**config.mk**
```make
export PLATFORM = asap7
export DESIGN_NAME = uart_rx_param
export DESIGN_NICKNAME = d
export VERILOG_FILES = /design/src/rtl/uart_rx_param_pkg.sv /design/src/rtl/uart_rx_param_fifo.sv /design/src/rtl/uart_rx_param.sv
export SDC_FILE = /design/constraint.sdc
export NUM_CORES = 1
export LEC_CHECK = 0
export ABC_CLOCK_PERIOD_IN_PS = 520
export BUFFER_PORTS_ARGS = -buffer_cell BUFx3_ASAP7_75t_R
export CELL_PAD_IN_SITES_DETAIL_PLACEMENT = 1
export CELL_PAD_IN_SITES_GLOBAL_PLACEMENT = 1
export CORE_ASPECT_RATIO = 0.6
export CORE_MARGIN = 1.5
export CORE_UTILIZATION = 55
export CORNER = TC
export CTS_BUF_LIST = BUFx4_ASAP7_75t_R BUFx8_ASAP7_75t_R
export DETAILED_ROUTE_END_ITERATION = 8
export PLACE_DENSITY_LB_ADDON = 0.25
export SYNTH_ARGS = -nofsm -noshare
export SYNTH_HDL_FRONTEND = slang
export SYNTH_SLANG_ARGS = --single-unit
```
**constraint.sdc**
```tcl
# times in ps, capacitances in fF
create_clock -name clk -period 520 [get_ports clk]
set_input_delay 52 -clock clk [delete_from_list [all_inputs] [get_ports clk]]
set_output_delay 52 -clock clk [all_outputs]
set_load 1 [all_outputs]
```
**src/rtl/uart_rx_param_pkg.sv**
```systemverilog
// Shared frame-format constants, FSM state encoding and a width helper
// for the parametrised UART receiver.
package uart_rx_param_pkg;

  localparam int PAR_NONE = 0;
  localparam int PAR_ODD  = 1;
  localparam int PAR_EVEN = 2;

  typedef enum logic [2:0] {
    ST_IDLE   = 3'd0,
    ST_START  = 3'd1,
    ST_DATA   = 3'd2,
    ST_PARITY = 3'd3,
    ST_STOP   = 3'd4,
    ST_BRK    = 3'd5
  } rx_state_e;

  function automatic int clog2(input int value);
    int r;
    r = 0;
    while ((1 << r) < value) r++;
    return r;
  endfunction

endpackage

```
**src/rtl/uart_rx_param_fifo.sv**
```systemverilog
// Synchronous receive FIFO with valid/ready read side; a push into a full
// FIFO with no simultaneous pop is dropped and flagged on overrun.
module uart_rx_param_fifo
  import uart_rx_param_pkg::*;
#(
  parameter int WIDTH = 10,
  parameter int DEPTH = 4
) (
  input  logic             clk,
  input  logic             res,
  input  logic             push,
  input  logic [WIDTH-1:0] din,
  output logic [WIDTH-1:0] dout,
  output logic             valid,
  input  logic             ready,
  output logic             overrun
);

  localparam int AW = clog2(DEPTH);

  logic [WIDTH-1:0] mem [DEPTH];
  logic [AW:0]      wr_ptr;
  logic [AW:0]      rd_ptr;
  logic             empty;
  logic             full;
  logic             pop;
  logic             wr_en;

  // Pointers carry one extra wrap bit so full and empty are distinguishable.
  assign empty = (wr_ptr == rd_ptr);
  assign full  = (wr_ptr[AW] != rd_ptr[AW]) &&
                 (wr_ptr[AW-1:0] == rd_ptr[AW-1:0]);
  assign valid = !empty;
  assign pop   = valid && ready;
  assign wr_en = push && (!full || pop);
  assign dout  = mem[rd_ptr[AW-1:0]];

  always_ff @(posedge clk) begin
    if (res) begin
      wr_ptr  <= '0;
      rd_ptr  <= '0;
      overrun <= 1'b0;
      for (int i = 0; i < DEPTH; i++) mem[i] <= '0;
    end else begin
      overrun <= push && full && !pop;
      if (wr_en) begin
        mem[wr_ptr[AW-1:0]] <= din;
        wr_ptr              <= wr_ptr + 1'b1;
      end
      if (pop) rd_ptr <= rd_ptr + 1'b1;
    end
  end

endmodule

```
**src/rtl/uart_rx_param.sv**
```systemverilog
// Parametrised UART receiver: synchronizer, 3-sample majority voter, frame FSM
// with parity/stop checking, feeding a small receive FIFO.
module uart_rx_param
  import uart_rx_param_pkg::*;
#(
  parameter int OVERSAMPLE = 16,
  parameter int DATA_BITS  = 8,
  parameter int PARITY     = 0,
  parameter int STOP_BITS  = 1,
  parameter int FIFO_DEPTH = 4
) (
  input  logic                 clk,
  input  logic                 res,
  input  logic                 sample_en,
  input  logic                 rx,
  output logic [DATA_BITS-1:0] rx_data,
  output logic                 rx_perr,
  output logic                 rx_ferr,
  output logic                 rx_valid,
  input  logic                 rx_ready,
  output logic                 overrun,
  output logic                 busy
);

  localparam int TW = clog2(OVERSAMPLE);
  localparam int FW = DATA_BITS + 2;

  localparam logic [TW-1:0] TICK_MAX  = TW'(OVERSAMPLE - 1);
  localparam logic [TW-1:0] TICK_PRE  = TW'(OVERSAMPLE - 2);
  localparam logic [TW-1:0] TICK_MID  = TW'(OVERSAMPLE / 2 - 1);
  localparam logic [3:0]    LAST_DATA = 4'(DATA_BITS - 1);
  localparam logic [3:0]    LAST_STOP = 4'(STOP_BITS - 1);

  logic                 rx_meta;
  logic                 rxs;
  rx_state_e            state;
  rx_state_e            state_nxt;
  logic [TW-1:0]        tick;
  logic [TW-1:0]        tick_nxt;
  logic [TW-1:0]        tick_inc;
  logic [3:0]           bit_cnt;
  logic [3:0]           bit_cnt_nxt;
  logic [DATA_BITS-1:0] shreg;
  logic [DATA_BITS-1:0] shreg_nxt;
  logic                 par_acc;
  logic                 par_acc_nxt;
  logic                 perr;
  logic                 perr_nxt;
  logic                 ferr;
  logic                 ferr_nxt;
  logic [1:0]           smp;
  logic [1:0]           smp_nxt;
  logic                 centre;
  logic                 vote;
  logic                 push;
  logic [FW-1:0]        push_word;
  logic [FW-1:0]        head;

  // Tick value this sample_en moves to; tick 0 marks the centre of a bit.
  assign tick_inc = (tick == TICK_MAX) ? '0 : tick + 1'b1;
  assign centre   = (tick_inc == '0);
  assign vote     = (smp[0] & smp[1]) | (smp[0] & rxs) | (smp[1] & rxs);
  assign busy     = (state != ST_IDLE);

  always_ff @(posedge clk) begin
    if (res) begin
      rx_meta <= 1'b1;
      rxs     <= 1'b1;
      state   <= ST_IDLE;
      tick    <= '0;
      bit_cnt <= '0;
      shreg   <= '0;
      par_acc <= 1'b0;
      perr    <= 1'b0;
      ferr    <= 1'b0;
      smp     <= '0;
    end else begin
      rx_meta <= rx;
      rxs     <= rx_meta;
      state   <= state_nxt;
      tick    <= tick_nxt;
      bit_cnt <= bit_cnt_nxt;
      shreg   <= shreg_nxt;
      par_acc <= par_acc_nxt;
      perr    <= perr_nxt;
      ferr    <= ferr_nxt;
      smp     <= smp_nxt;
    end
  end

  always_comb begin
    state_nxt   = state;
    tick_nxt    = tick;
    bit_cnt_nxt = bit_cnt;
    shreg_nxt   = shreg;
    par_acc_nxt = par_acc;
    perr_nxt    = perr;
    ferr_nxt    = ferr;
    smp_nxt     = smp;
    push        = 1'b0;

    if (sample_en) begin
      // The two samples just before each bit centre feed the voter.
      if (tick_inc == TICK_PRE) smp_nxt[0] = rxs;
      if (tick_inc == TICK_MAX) smp_nxt[1] = rxs;

      unique case (state)
        ST_IDLE: begin
          if (!rxs) begin
            state_nxt = ST_START;
            tick_nxt  = '0;
          end
        end

        ST_START: begin
          tick_nxt = tick_inc;
          if (tick_inc == TICK_MID) begin
            if (rxs) begin
              state_nxt = ST_IDLE;
            end else begin
              state_nxt   = ST_DATA;
              tick_nxt    = '0;
              bit_cnt_nxt = '0;
              par_acc_nxt = 1'b0;
              perr_nxt    = 1'b0;
              ferr_nxt    = 1'b0;
            end
          end
        end

        ST_DATA: begin
          tick_nxt = tick_inc;
          if (centre) begin
            shreg_nxt   = {vote, shreg[DATA_BITS-1:1]};
            par_acc_nxt = par_acc ^ vote;
            if (bit_cnt == LAST_DATA) begin
              bit_cnt_nxt = '0;
              state_nxt   = (PARITY != PAR_NONE) ? ST_PARITY : ST_STOP;
            end else begin
              bit_cnt_nxt = bit_cnt + 4'd1;
            end
          end
        end

        ST_PARITY: begin
          tick_nxt = tick_inc;
          if (centre) begin
            // par_acc ^ vote is the parity of all ones in data plus parity bit.
            perr_nxt  = (PARITY == PAR_ODD) ? ~(par_acc ^ vote) : (par_acc ^ vote);
            state_nxt = ST_STOP;
          end
        end

        ST_STOP: begin
          tick_nxt = tick_inc;
          if (centre) begin
            if (!vote) ferr_nxt = 1'b1;
            if (bit_cnt == LAST_STOP) begin
              push        = 1'b1;
              bit_cnt_nxt = '0;
              state_nxt   = vote ? ST_IDLE : ST_BRK;
            end else begin
              bit_cnt_nxt = bit_cnt + 4'd1;
            end
          end
        end

        ST_BRK: begin
          if (rxs) state_nxt = ST_IDLE;
        end

        default: state_nxt = ST_IDLE;
      endcase
    end
  end

  assign push_word = {shreg, perr, ferr_nxt};

  uart_rx_param_fifo #(
    .WIDTH(FW),
    .DEPTH(FIFO_DEPTH)
  ) u_fifo (
    .clk    (clk),
    .res    (res),
    .push   (push),
    .din    (push_word),
    .dout   (head),
    .valid  (rx_valid),
    .ready  (rx_ready),
    .overrun(overrun)
  );

  assign {rx_data, rx_perr, rx_ferr} = head;

endmodule

```
# Yosys cells after proc, flatten, opt, wreduce, memory -nomap -nowiden
# Memory sizes are Yosys's and may differ from the RTL's. A register that Yosys moved wholly into a read port is not among the register bits.
# Index checks and enable logic that the tools add are counted.
totals:
  register_bits: 33
  ram_bits: 40
  in_bits: 5
  out_inout_bits: 13
  mem_count: 1
classes:
  addsub: 4
  eq_ne: 22
  muxes: 47
  n_bitwise: 6
  reduce_logical: 27
memory_table:
  columns: ["name", "depth", "width", "rd", "rd_ports_with_merged_regs", "wr", "line_no", "source"]
  rows:
  - ["u_fifo.mem", 4, 10, 1, 1, 4, "uart_rx_param_fifo.sv:21", "logic [WIDTH-1:0] mem [DEPTH];"]
ops:
  columns: ["op", "n"]
  rows:
  - ["2-to-1 mux 4 bit", 9]
  - ["2-to-1 mux 3 bit", 9]
  - ["case mux 4 bit (3 select lines)", 2]
  - ["2-to-1 mux 1 bit", 18]
  - ["inequality test 2 bit (second input constant)", 9]
  - ["case mux 3 bit (6 select lines)", 1]
  - ["equality test 4 bit (second input constant)", 3]
  - ["2-to-1 mux 10 bit", 1]
  - ["AND reduction 5 bit", 2]
  - ["OR reduction 10 bit", 1]
  - ["AND reduction 9 bit", 1]
  - ["nonzero test 3 bit", 3]
  - ["adder 4 x 1 -> 4 bit (second input constant)", 2]
  - ["equality test 4 x 3 -> 1 bit (second input constant)", 2]
  - ["zero test 4 bit", 2]
  - ["2-to-1 mux 2 bit", 4]
  - ["adder 3 x 1 -> 3 bit (second input constant)", 2]
  - ["equality test 3 x 2 -> 1 bit (second input constant)", 2]
  - ["equality test 3 bit (second input constant)", 2]
  - ["case mux 1 bit (2 select lines)", 3]
  - ["AND reduction 3 bit", 2]
  - ["AND reduction 6 bit", 1]
  - ["logical AND 1 bit", 5]
  - ["AND reduction 2 bit", 2]
  - ["12 further kinds", 18]

# Logic depth before layout (Yosys ltp)
# Gate-level depths: netlist of run 1.
depth:
  word_depth: 12
  depth_mapped: 8
  depth_no_buf: 5

# Cells and area by module
# A second synthesis of run 1 with hierarchy kept.
unflattened:
  hier_cells: 497
  area_unflattened_um2: 61.003
by_module_without_submodules:
  columns: ["mod", "instances", "cells_per_inst", "area_each_um2", "seq_area_each_um2"]
  rows:
  - ["uart_rx_param_fifo", 1, 309, 38.112, 14.288]
  - ["uart_rx_param", 1, 188, 22.891, 7.582]

# Least setup slack after synthesis of run 1
# No wires, ideal clock.
synth_timing:
  path_type: "flip-flop to flip-flop"
  from: "register tick[2]"
  to: "memory u_fifo.mem[2][7]"
  arrival_time_ps: 282.5
  required_time_ps: 499.9
  slack_ps: 217.4
  path_stages_with_launch: 8
  cell_sequence: "DFFHQNx1 OR2x6 OR4x1 OR5x1 BUFx6f BUFx12f NAND2x1 OA211x2"
synth_lines:
  columns: ["element", "line_no", "source"]
  rows:
  - ["from (decl)", "uart_rx_param.sv:38", "logic [TW-1:0] tick;"]
  - ["from (signal assigned)", "uart_rx_param.sv:81", "tick <= tick_nxt;"]
  - ["to (decl)", "uart_rx_param_fifo.sv:21", null]

# Worst setup path in the final report of run 1
layout_timing:
  from: "register state[1]"
  to: "register bit_cnt[0]"
layout_between:
  elab_chain_len: 3
  elab_cells_between_ends: 10
layout_rtl:
  columns: ["element", "line_no", "source"]
  rows:
  - ["from (decl)", "uart_rx_param.sv:36", "rx_state_e state;"]
  - ["from (signal assigned)", "uart_rx_param.sv:80", "state <= state_nxt;"]
  - ["equality test 3 x 1 -> 1 bit (tied with other cells)", "uart_rx_param.sv:107", "unique case (state)"]
  - ["inequality test 2 bit (no line) / nonzero test 3 bit (equally long branches)", null, null]
  - ["AND reduction 6 bit (no line)", null, null]
  - ["to (signal assigned)", "uart_rx_param.sv:82", "bit_cnt <= bit_cnt_nxt;"]
  - ["to (decl)", "uart_rx_param.sv:41", "logic [3:0] bit_cnt;"]
# Several ways; a longest one is shown, not always the timed one.
# A chain may end at the register's enable or synchronous reset.

==> results.py, run 1 <==
metrics = {
    "global_routing": {
        "grt_pass1_vias": 3681,
        "grt-ovfl-total": 0,
        "grt_pass1_wl_um": 1760,
        "grtUsageTotal_pct": 7.53,
        "grt_max_degree": 41,
    },
    "synthesis": {
        "ys_warn_count": 1,
        "async_flop_share_pct": 0,
        "synth-compound-area-share_pct": 25.3,
        "synth_fp_nets": 457,
        "avgSynthCellArea_um2": 0.130,
        "synth_area_leaders": "DFFHQNx1 (37%), OA211x2 (11%), NAND2x1 (8.1%), AO21x1 (5.2%), INVx1 (4.1%)",
        "ys_types": 37,
        "synth_seq_area_share_pct": 37.4,
        "synthSimpleGateAreaFrac_pct": 24.1,
        "synth_top_area_cell": "DFFHQNx1",
        "synthCells": 452,
        "yosys.area_share.adder_pct": 0.224,
        "synth_xor_area_share_pct": 3.01,
        "synth_comb_area_leader": "compound AO/OA/AOI/OAI gates",
        "synth_top_area_share_pct": 37.4,
        "ys_ff_latch": 75,
        "synth_flop_cell": "DFFHQNx1",
        "syn-cell-area_um2": 58.6,
    },
    "power": {
        "max-vdd-ir-drop_mv": 1.52,
        "p_int_uw": 216,
        "p_seq_share_pct": 59.1,
        "combPwrFrac_pct": 3.9,
        "clkPwrFrac_pct": 36.9,
        "netSwitchingFraction_pct": 25.2,
        "p_sw_uw": 72.9,
        "p_leak_nw": 59.0,
        "power_uw": 289,
        "pwr_density_cell_mw_per_mm2": 4810,
    },
    "worst_setup_path": {
        "path_class": "reg -> reg",
        "crit_chain": "INVx1 -> AND3x1 -> NOR3x1 -> OR4x1 -> AOI21x1",
        "cp.depth": 5,
        "critPathLaunchType": "flip-flop",
        "cp-end-kind": "flip-flop",
        "r2r_start": "state[1]",
        "crit_buf_inv": 1,
        "path_delay_family": "simple AND/OR/NAND/NOR gates",
        "worstPathArrival_ps": 421,
        "reg2reg_to": "bit_cnt[0]",
        "crit_start": "state[1]",
        "cpPeakStageDelay_ps": 94,
        "cp_max_fo": 17,
        "rrSetupSlack_ps": 149,
        "r2r_cells": 5,
        "required_ps": 570,
        "setup.worst_path.end": "bit_cnt[0]",
        "critPathSlowestCell": "AND3x1",
    },
    "clock_tree": {
        "cts_tree": "built",
        "htree_levels": 3,
        "cts_setup_buffers": 0,
        "cts-hold-fix-buffers": 0,
        "clock_path_buffers": 2,
        "numCtsBuffers": 9,
        "cts_root_buf": "BUFx4",
        "clk_latency_ps": 64,
        "post_cts_resized": 0,
        "numClockSinks": 75,
        "cts.clk_slew.worst_paths_ps": 25,
    },
    "finish": {
        "instances_no_fill": 510,
        "layout.nets": 452,
        "n_fill_cell": 735,
        "syn2layout_area_growth_pct": 2.64,
        "antennaDiodeCount": 0,
        "layout-drive-gt1-share_pct": 28.3,
        "ff_latch_area_um2": 21.9,
        "fin_util_pct": 57.8,
        "multiInputGateArea_um2": 30.8,
    },
    "sta": {
        "drv_slew": 0,
        "worst_pin_slew_ps": 158,
        "rsz0062_at_grt": "false",
        "slew_headroom_pct": 50.6,
        "finalHoldViolations": 0,
        "finalSetupViolCount": 0,
        "fin_crit_sh_pct": 71.4,
        "tns_ps": 0,
        "fmaxAchievable_mhz": 2700,
        "period_minus_slack_ps": 371,
        "fin_worst_skew_ps": 3.88,
    },
    "drt": {
        "drtIter0Drc": 146,
        "drc": 0,
        "dr.pass1.iters": 3,
        "drt-wirelength-per-cell_um": 2.17,
        "wl_m4_um": 88,
        "wl_m2_um": 516,
        "vias": 3966,
        "postRouteWirelength_um": 1110,
        "dr_wl_m3_um": 489,
        "via_per_inst": 7.78,
        "ant_nets": 0,
    },
    "job": {
        "max_cap_viol_count": 0,
    },
    "run_status": {
        "status": "complete, no violations",
    },
    "floorplanning": {
        "start_util_pct": 56.3,
        "rows": 29,
        "die_h_um": 11.0,
        "die_w_um": 16.3,
        "core_um2": 104,
        "dieArea_um2": 179,
        "io_pins": 18,
    },
    "placed_design": {
        "dp.cells": 494,
        "dp_hpwl_um": 799,
        "portBuffers": 17,
        "gp_routability_congestion": 0.581,
    },
    "worst_hold_path": {
        "hp-class": "in -> reg",
    },
}
==> final cells by class <==
cell class	count	area share [%]
well taps	58	2.81
inverters	55	4.00
clock buffers	10	1.82
flip-flops and latches	75	36.4
multi-input cells	286	51.3
repair buffers	20	2.91
clock inverters	6	0.801
==> logic make-up after synthesis <==
logic type	count (synthesis)
and+or+nand+nor	147
adders and majority gates	1
xor gates and xnor gates	11
DFF	75
buffers and inverters	91
AOI/OAI and AO/OA	127
==> through the flow <==
step                area, um^2  hold slack, ps  setup slack (ps)
floorplan                 58.6            45.7               217
global placement          58.5            46.3               165
detailed placement        58.5            46.2               154
CTS                       60.1            5.56               153
global route              60.1            3.82               139
finish                    60.1            7.07               149
==> cell usage in the layout, fill, tap and decap left out, types with 2 or more instances in the layout <==
cell type	count
DFFHQNx1	75
INVx1	55
NAND2x1	54
OA211x2	53
AO21x1	35
NOR2x1	23
BUFx3	20
AND3x1	11
AND2x2	10
OAI22x1	10
BUFx4	9
XNOR2x2	8
AND4x1	8
OR4x1	8
OR3x1	7
AOI21x1	7
OR5x1	6
AND5x1	5
OR2x2	5
OAI21x1	5
AO221x1	4
XOR2x2	3
NAND3x1	3
NOR3x1	3
OA21x2	3
AOI211x1	3
OR4x2	2
AO31x2	2
AO32x1	2
OA31x2	2
INVx5	2
INVx2	2
==> synth_stat cells, drive strengths merged, types with 4 or more instances <==
master	instances
AND4	8
INV	55
AND5	5
XNOR2	8
BUF	36
AOI21	7
AO221	4
OR5	6
NAND2	54
OR2	6
OAI22	10
OR4	10
OAI21	5
AND2	10
AO21	35
AND3	12
OR3	7
OA211	53
NOR2	23
DFFHQN	75
==> worst min-delay path by stage <==
stage	slack (ps)	startpoint	to	cells after the start
final	7	rx	rx_meta	2
after global routing	4	rx	rx_meta	2
after CTS	6	rx	rx_meta	2
after detailed placement	46	rx_meta	rxs	1
after global placement	46	rx_meta	rxs	1
after floorplan	46	rx_meta	rxs	1
==> routing by layer <==
metal / part of all wire (%) / vias up / track usage [%]
M4: 7.9 / 20 / 2.83
M1: - / 1565 / -
M5: 1.2 / 0 / 1.35
M7: 0 / - / 0
M3: 44 / 176 / 13.6
M2: 47 / 2205 / 19.0
M6: 0 / 0 / 0
==> power groups by stage <==
stage | Sequential [mW] | Clock, mW | Combinational [mW]
finish | 0.171 | 0.107 | 0.0114
CTS | 0.171 | 0.108 | 0.0113
detailed placement | 0.178 | 0 | 0.0113
global route | 0.171 | 0.114 | 0.0118
floorplan | 0.177 | 0 | 0.0109
global placement | 0.178 | 0 | 0.0111
==> state kept, by name, indices dropped and copies added, names as in the netlist, named ones only <==
signal          count
state               3
perr                1
ferr                1
u_fifo.wr_ptr       3
rxs                 1
u_fifo.rd_ptr       3
rx_meta             1
u_fifo.mem         40
bit_cnt             4
u_fifo.overrun      1
tick                4
shreg               8
par_acc             1
smp                 2
No activity file was read; power rests on OpenSTA's default activity.
==> run 2: changes to the inputs <==
- ABC_CLOCK_PERIOD_IN_PS: 520 -> 370
- CORE_UTILIZATION: 55 -> 51
- clock period: 520 -> 370 ps (I/O delays scaled with it)
==> run 2 against run 1 <==
  * Register-to-register slack lost 100 ps
  * Routed wire length grew 5.1%
  * Sequential power grew 40%
  * First-iteration DRC count shrank 18%
  * Non-clock buffer count grew 12
  * Highest routed layer unchanged
  * Clock skew is essentially flat
  * Power grew 42%
  * Hold slack lost 2.5 ps
  * Critical endpoint is now rx_data[6]
  * Setup slack lost 110 ps
  * Count of clock-buffer cells in the layout grew 3
==> results.py, run 2 (synthesis gave the netlist of run 1 again) <==
metrics = {
    "run_status": {
        "status": "complete, no violations",
    },
    "drt": {
        "dr.pass1.iters": 4,
        "drtIter0Drc": 119,
        "via_per_inst": 7.76,
        "drt-wirelength-per-cell_um": 2.23,
        "dr_wl_m3_um": 513,
        "vias": 4056,
        "ant_nets": 0,
        "postRouteWirelength_um": 1160,
        "wl_m2_um": 526,
        "wl_m4_um": 109,
        "drc": 0,
    },
    "placed_design": {
        "gp_routability_congestion": 0.577,
        "portBuffers": 17,
        "dp_hpwl_um": 837,
    },
    "worst_hold_path": {
        "whs_endpoint": "tick[3]",
        "whs_path_depth": 2,
        "hp-class": "in -> reg",
        "hp-start": "res",
    },
    "finish": {
        "final_common_cell": "DFFHQNx1",
        "n_fill_cell": 776,
        "largest_reg_flops": 40,
        "top_register": "u_fifo.mem",
        "syn2layout_area_growth_pct": 4.56,
        "layout.nets": 464,
        "layout-drive-gt1-share_pct": 30.0,
        "reg.largest.list": "u_fifo.mem: 40 flops, shreg: 8 flops",
        "antennaDiodeCount": 0,
        "final_cell_mix": "DFFHQNx1 (75), INVx1 (55), NAND2x1 (54)",
    },
    "power": {
        "p_leak_nw": 61.3,
        "netSwitchingFraction_pct": 22.5,
        "clkPwrFrac_pct": 37.3,
        "p_int_uw": 317,
        "combPwrFrac_pct": 4.0,
        "p_seq_share_pct": 58.7,
        "max-vdd-ir-drop_mv": 2.10,
        "pwr_density_cell_mw_per_mm2": 6690,
        "p_sw_uw": 92.2,
        "power_uw": 409,
    },
    "worst_setup_path": {
        "reg2reg_to": "bit_cnt[2]",
        "rrSetupSlack_ps": 48,
        "r2r_start": "tick[1]",
        "worstPathArrival_ps": 290,
        "r2r_cells": 5,
        "critPathLaunchType": "flip-flop",
        "required_ps": 333,
        "path_class": "reg -> out",
        "cp_max_fo": 40,
        "cp-end-kind": "output port",
    },
    "floorplanning": {
        "core_um2": 112,
        "start_util_pct": 52.5,
        "die_w_um": 16.8,
        "rows": 30,
        "die_h_um": 11.3,
        "dieArea_um2": 190,
        "io_pins": 18,
    },
    "global_routing": {
        "grt_max_degree": 41,
        "grt_pass1_vias": 3764,
        "grt-ovfl-total": 0,
        "grt_pass1_wl_um": 1860,
        "grtUsageTotal_pct": 7.64,
    },
    "clock_tree": {
        "numClockSinks": 75,
        "numCtsBuffers": 9,
        "clk_latency_ps": 63,
        "htree_levels": 3,
        "cts.clk_slew.worst_paths_ps": 22,
        "clock_path_buffers": 2,
        "cts_tree": "built",
        "cts_root_buf": "BUFx4",
    },
    "sta": {
        "finalHoldViolations": 0,
        "fmaxAchievable_mhz": 3050,
        "slew_headroom_pct": 58.3,
        "period_minus_slack_ps": 327,
        "rsz0062_at_grt": "false",
        "finalSetupViolCount": 0,
        "fin_worst_skew_ps": 3.92,
        "worst_pin_slew_ps": 133,
        "drv_slew": 0,
        "fin_crit_sh_pct": 88.5,
        "tns_ps": 0,
    },
    "job": {
        "max_cap_viol_count": 0,
    },
}
==> run 2: worst max-delay path by stage <==
stage	slack, ps	cells past startpoint	start	endpoint
floorplan	67	7	tick[2]	u_fifo.mem[2][7]
global placement	59	6	tick[1]	u_fifo.mem[2][7]
detailed placement	55	6	tick[1]	u_fifo.mem[2][6]
CTS	46	5	flip-flop	rx_data[6]
global route	28	5	flip-flop	rx_data[6]
finish	43	5	flip-flop	rx_data[6]
==> run 2: cell type report <==
| type | instances | area (um^2) | area share, % |
|---|---|---|---|
| multi-input combinational | 286 | 30.8 | 50.3 |
| sequential | 75 | 21.9 | 35.7 |
| timing repair buffer | 32 | 2.78 | 4.55 |
| inverter | 55 | 2.41 | 3.93 |
| tap | 60 | 1.75 | 2.86 |
| clock buffer | 13 | 1.47 | 2.41 |
| clock inverter | 2 | 0.131 | 0.214 |
==> run 2: power by group through the flow <==
stage	combinational, mW	sequential (mW)	clock [mW]
final	0.0165	0.240	0.153
after global routing	0.0174	0.240	0.161
after CTS	0.0166	0.240	0.155
after detailed placement	0.0164	0.250	0
after global placement	0.0162	0.250	0
after floorplan	0.0154	0.249	0
==> run 2: metal layers <==
layer	GRT usage (%)	share of wire, %	up-vias
M3	13.6	44	211
M7	0	0	-
M1	-	-	1588
M4	2.58	9.4	24
M6	0	0	0
M2	19.8	45	2233
M5	1.24	1.3	0
==> run 2: critical path, cell delays in order (launching register included) <==
cell and delay (ps):
DFFHQNx1 52, BUFx3 57, NAND2x1 18, OA211x2 41, AO21x1 23, BUFx3 18
==> run 2: what timing repair did <==
item,CTS,global route
endpoints found under the hold margin,1,0
setup buffers,0,0
hold buffers,1,0
endpoints found under the setup margin,0,0
gates resized for setup,0,0
==> run 2: through the flow <==
| stage | hold slack, ps | instance area [um^2] | util, % | cells | setup WS, ps |
|---|---|---|---|---|---|
| 2_1_floorplan | 45.7 | 58.6 | - | 452 | 67.4 |
| 3_3_place_gp | 46.0 | 59.5 | 53.4 | 507 | 58.7 |
| 3_5_place_dp | 47.8 | 59.5 | 53.4 | 507 | 54.9 |
| 4_1_cts | 2.58 | 61.2 | 54.9 | 523 | 45.6 |
| 5_1_grt | 2.22 | 61.2 | 54.9 | 523 | 27.8 |
| 6_report | 4.56 | 61.2 | 54.9 | 523 | 42.6 |
==> run 3: changes to the inputs <==
- ABC_CLOCK_PERIOD_IN_PS: 370 -> 360
- clock period: 370 -> 360 ps (I/O delays scaled with it)
==> run 3 against run 2 <==
  * Clock skew hardly changed
  * Core utilization is 0.13 points higher
  * Sequential share of layout area is 0.085 points lower
  * Setup slack worse by 11 ps
  * Register-to-register slack worse by 11 ps
  * Combinational power is 4% higher
  * Sequential power is 3% higher
  * Die area stayed put
  * First-iteration DRC count is 10% higher
  * Routed wire length is 1.1% lower
  * Non-clock buffer count stayed put
  * Global-route usage is 0.10 points lower
  * Critical endpoint is now rx_data[5]
  * Largest cell class unchanged
  * Largest power group unchanged
==> results.py, run 3 (synthesis gave the netlist of run 1 again) <==
metrics = {
    "power": {
        "max-vdd-ir-drop_mv": 1.89,
        "pwr_density_cell_mw_per_mm2": 6880,
        "p_leak_nw": 61.6,
    },
    "clock_tree": {
        "cts_setup_buffers": 0,
        "post_cts_resized": 0,
        "htree_levels": 3,
        "numClockSinks": 75,
        "cts_tree": "built",
        "numCtsBuffers": 9,
        "cts-hold-fix-buffers": 1,
        "clock_path_buffers": 2,
        "cts_root_buf": "BUFx4",
        "clk_latency_ps": 63,
        "cts.clk_slew.worst_paths_ps": 23,
    },
    "worst_hold_path": {
        "hp-class": "in -> reg",
    },
    "worst_setup_path": {
        "rrSetupSlack_ps": 37,
        "required_ps": 324,
        "critPathLaunchType": "flip-flop",
        "r2r_cells": 5,
        "reg2reg_to": "bit_cnt[2]",
        "worstPathArrival_ps": 293,
        "r2r_start": "state[0]",
        "cp_max_fo": 40,
        "path_class": "reg -> out",
        "cp-end-kind": "output port",
        "setup.worst_path.end": "rx_data[5]",
    },
    "sta": {
        "tns_ps": 0,
        "fin_ws_ps": 31.4,
        "fin_crit_sh_pct": 91.3,
        "finalHoldViolations": 0,
        "rsz0062_at_grt": "false",
        "drv_slew": 0,
        "fmaxAchievable_mhz": 3040,
        "slew_headroom_pct": 51.2,
        "worst_pin_slew_ps": 156,
        "fin_worst_skew_ps": 3.92,
        "period_minus_slack_ps": 329,
        "finalSetupViolCount": 0,
    },
    "drt": {
        "drc": 0,
        "vias": 4043,
        "via_per_inst": 7.72,
        "drt-wirelength-per-cell_um": 2.20,
        "postRouteWirelength_um": 1150,
        "ant_nets": 0,
        "dr.pass1.iters": 6,
        "drtIter0Drc": 131,
    },
    "placed_design": {
        "gp_routability_congestion": 0.571,
        "dpl_worst_slack_ps": 46.7,
        "dp_hpwl_um": 823,
        "portBuffers": 17,
    },
    "finish": {
        "n_fill_cell": 782,
        "fin_util_pct": 55.0,
        "antennaDiodeCount": 0,
        "layout.nets": 464,
        "syn2layout_area_growth_pct": 4.81,
        "layout-drive-gt1-share_pct": 30.2,
        "final_cell_mix": "DFFHQNx1 (75), INVx1 (55), NAND2x1 (54)",
        "top_register": "u_fifo.mem",
        "final_common_cell": "DFFHQNx1",
        "reg.largest.list": "u_fifo.mem: 40 flops, shreg: 8 flops",
        "largest_reg_flops": 40,
    },
    "floorplanning": {
        "die_h_um": 11.3,
        "io_pins": 18,
        "core_um2": 112,
        "start_util_pct": 52.5,
        "dieArea_um2": 190,
        "rows": 30,
        "die_w_um": 16.8,
    },
    "job": {
        "max_cap_viol_count": 0,
    },
    "global_routing": {
        "grt-ovfl-total": 0,
        "grt_pass1_vias": 3672,
        "grt_max_degree": 41,
        "grt_pass1_wl_um": 1830,
        "grtUsageTotal_pct": 7.54,
    },
    "run_status": {
        "status": "complete, no violations",
    },
}
run 3: cell count changes in the layout (fill, tap and decap cells not counted), sizes merged:
cell,change
BUF,+1
run 3: area by class of cell:
type	instances	area, um^2	share of cell area, %
Clock buffer	14	1.50	2.45
Clock inverter	2	0.131	0.214
Inverter	55	2.41	3.92
Multi-Input combinational cell	286	30.8	50.2
Sequential cell	75	21.9	35.6
Tap cell	60	1.75	2.85
Timing Repair Buffer	32	2.90	4.73
run 3: per-stage QoR:
stage	instance area (um^2)	hold WS, ps	power (mW)	cells
2_1_floorplan	58.6	45.7	0.272	452
3_3_place_gp	59.7	46.2	0.274	507
3_5_place_dp	59.7	46.4	0.274	507
4_1_cts	61.4	1.67	0.424	524
5_1_grt	61.4	1.24	0.432	524
6_report	61.4	3.19	0.422	524
run 3: routing by layer:
metal  share of wire (%)  routed length (um)  GRT usage [%]
M2                    45                 523           19.8
M6                     0                   0              0
M5                   1.2                  14           1.44
M4                   9.6                 111           2.17
M3                    44                 501           13.2
M7                     0                   0              0
run 3: worst min-delay path by stage:
stage,start,endpoint,slack (ps),depth (start not counted)
3_3_place_gp,rx_meta,rxs,46,1
3_5_place_dp,rx_meta,rxs,46,1
4_1_cts,res,tick[3],2,2
6_report,res,tick[3],3,2
5_1_grt,res,tick[3],1,2
2_1_floorplan,rx_meta,rxs,46,1
run 3: power by group:
part	internal [mW]	switching [mW]	total, mW
Sequential	0.246	0.00121	0.247
Clock	0.0754	0.0831	0.158
Combinational	0.00548	0.0117	0.0172
run 3: worst max-delay path, stage by stage (launching register included):
cell	delay [ps]
DFFHQNx1	53
BUFx3	53
NAND2x1	16
OA211x2	40
AO21x1	24
BUFx3	18
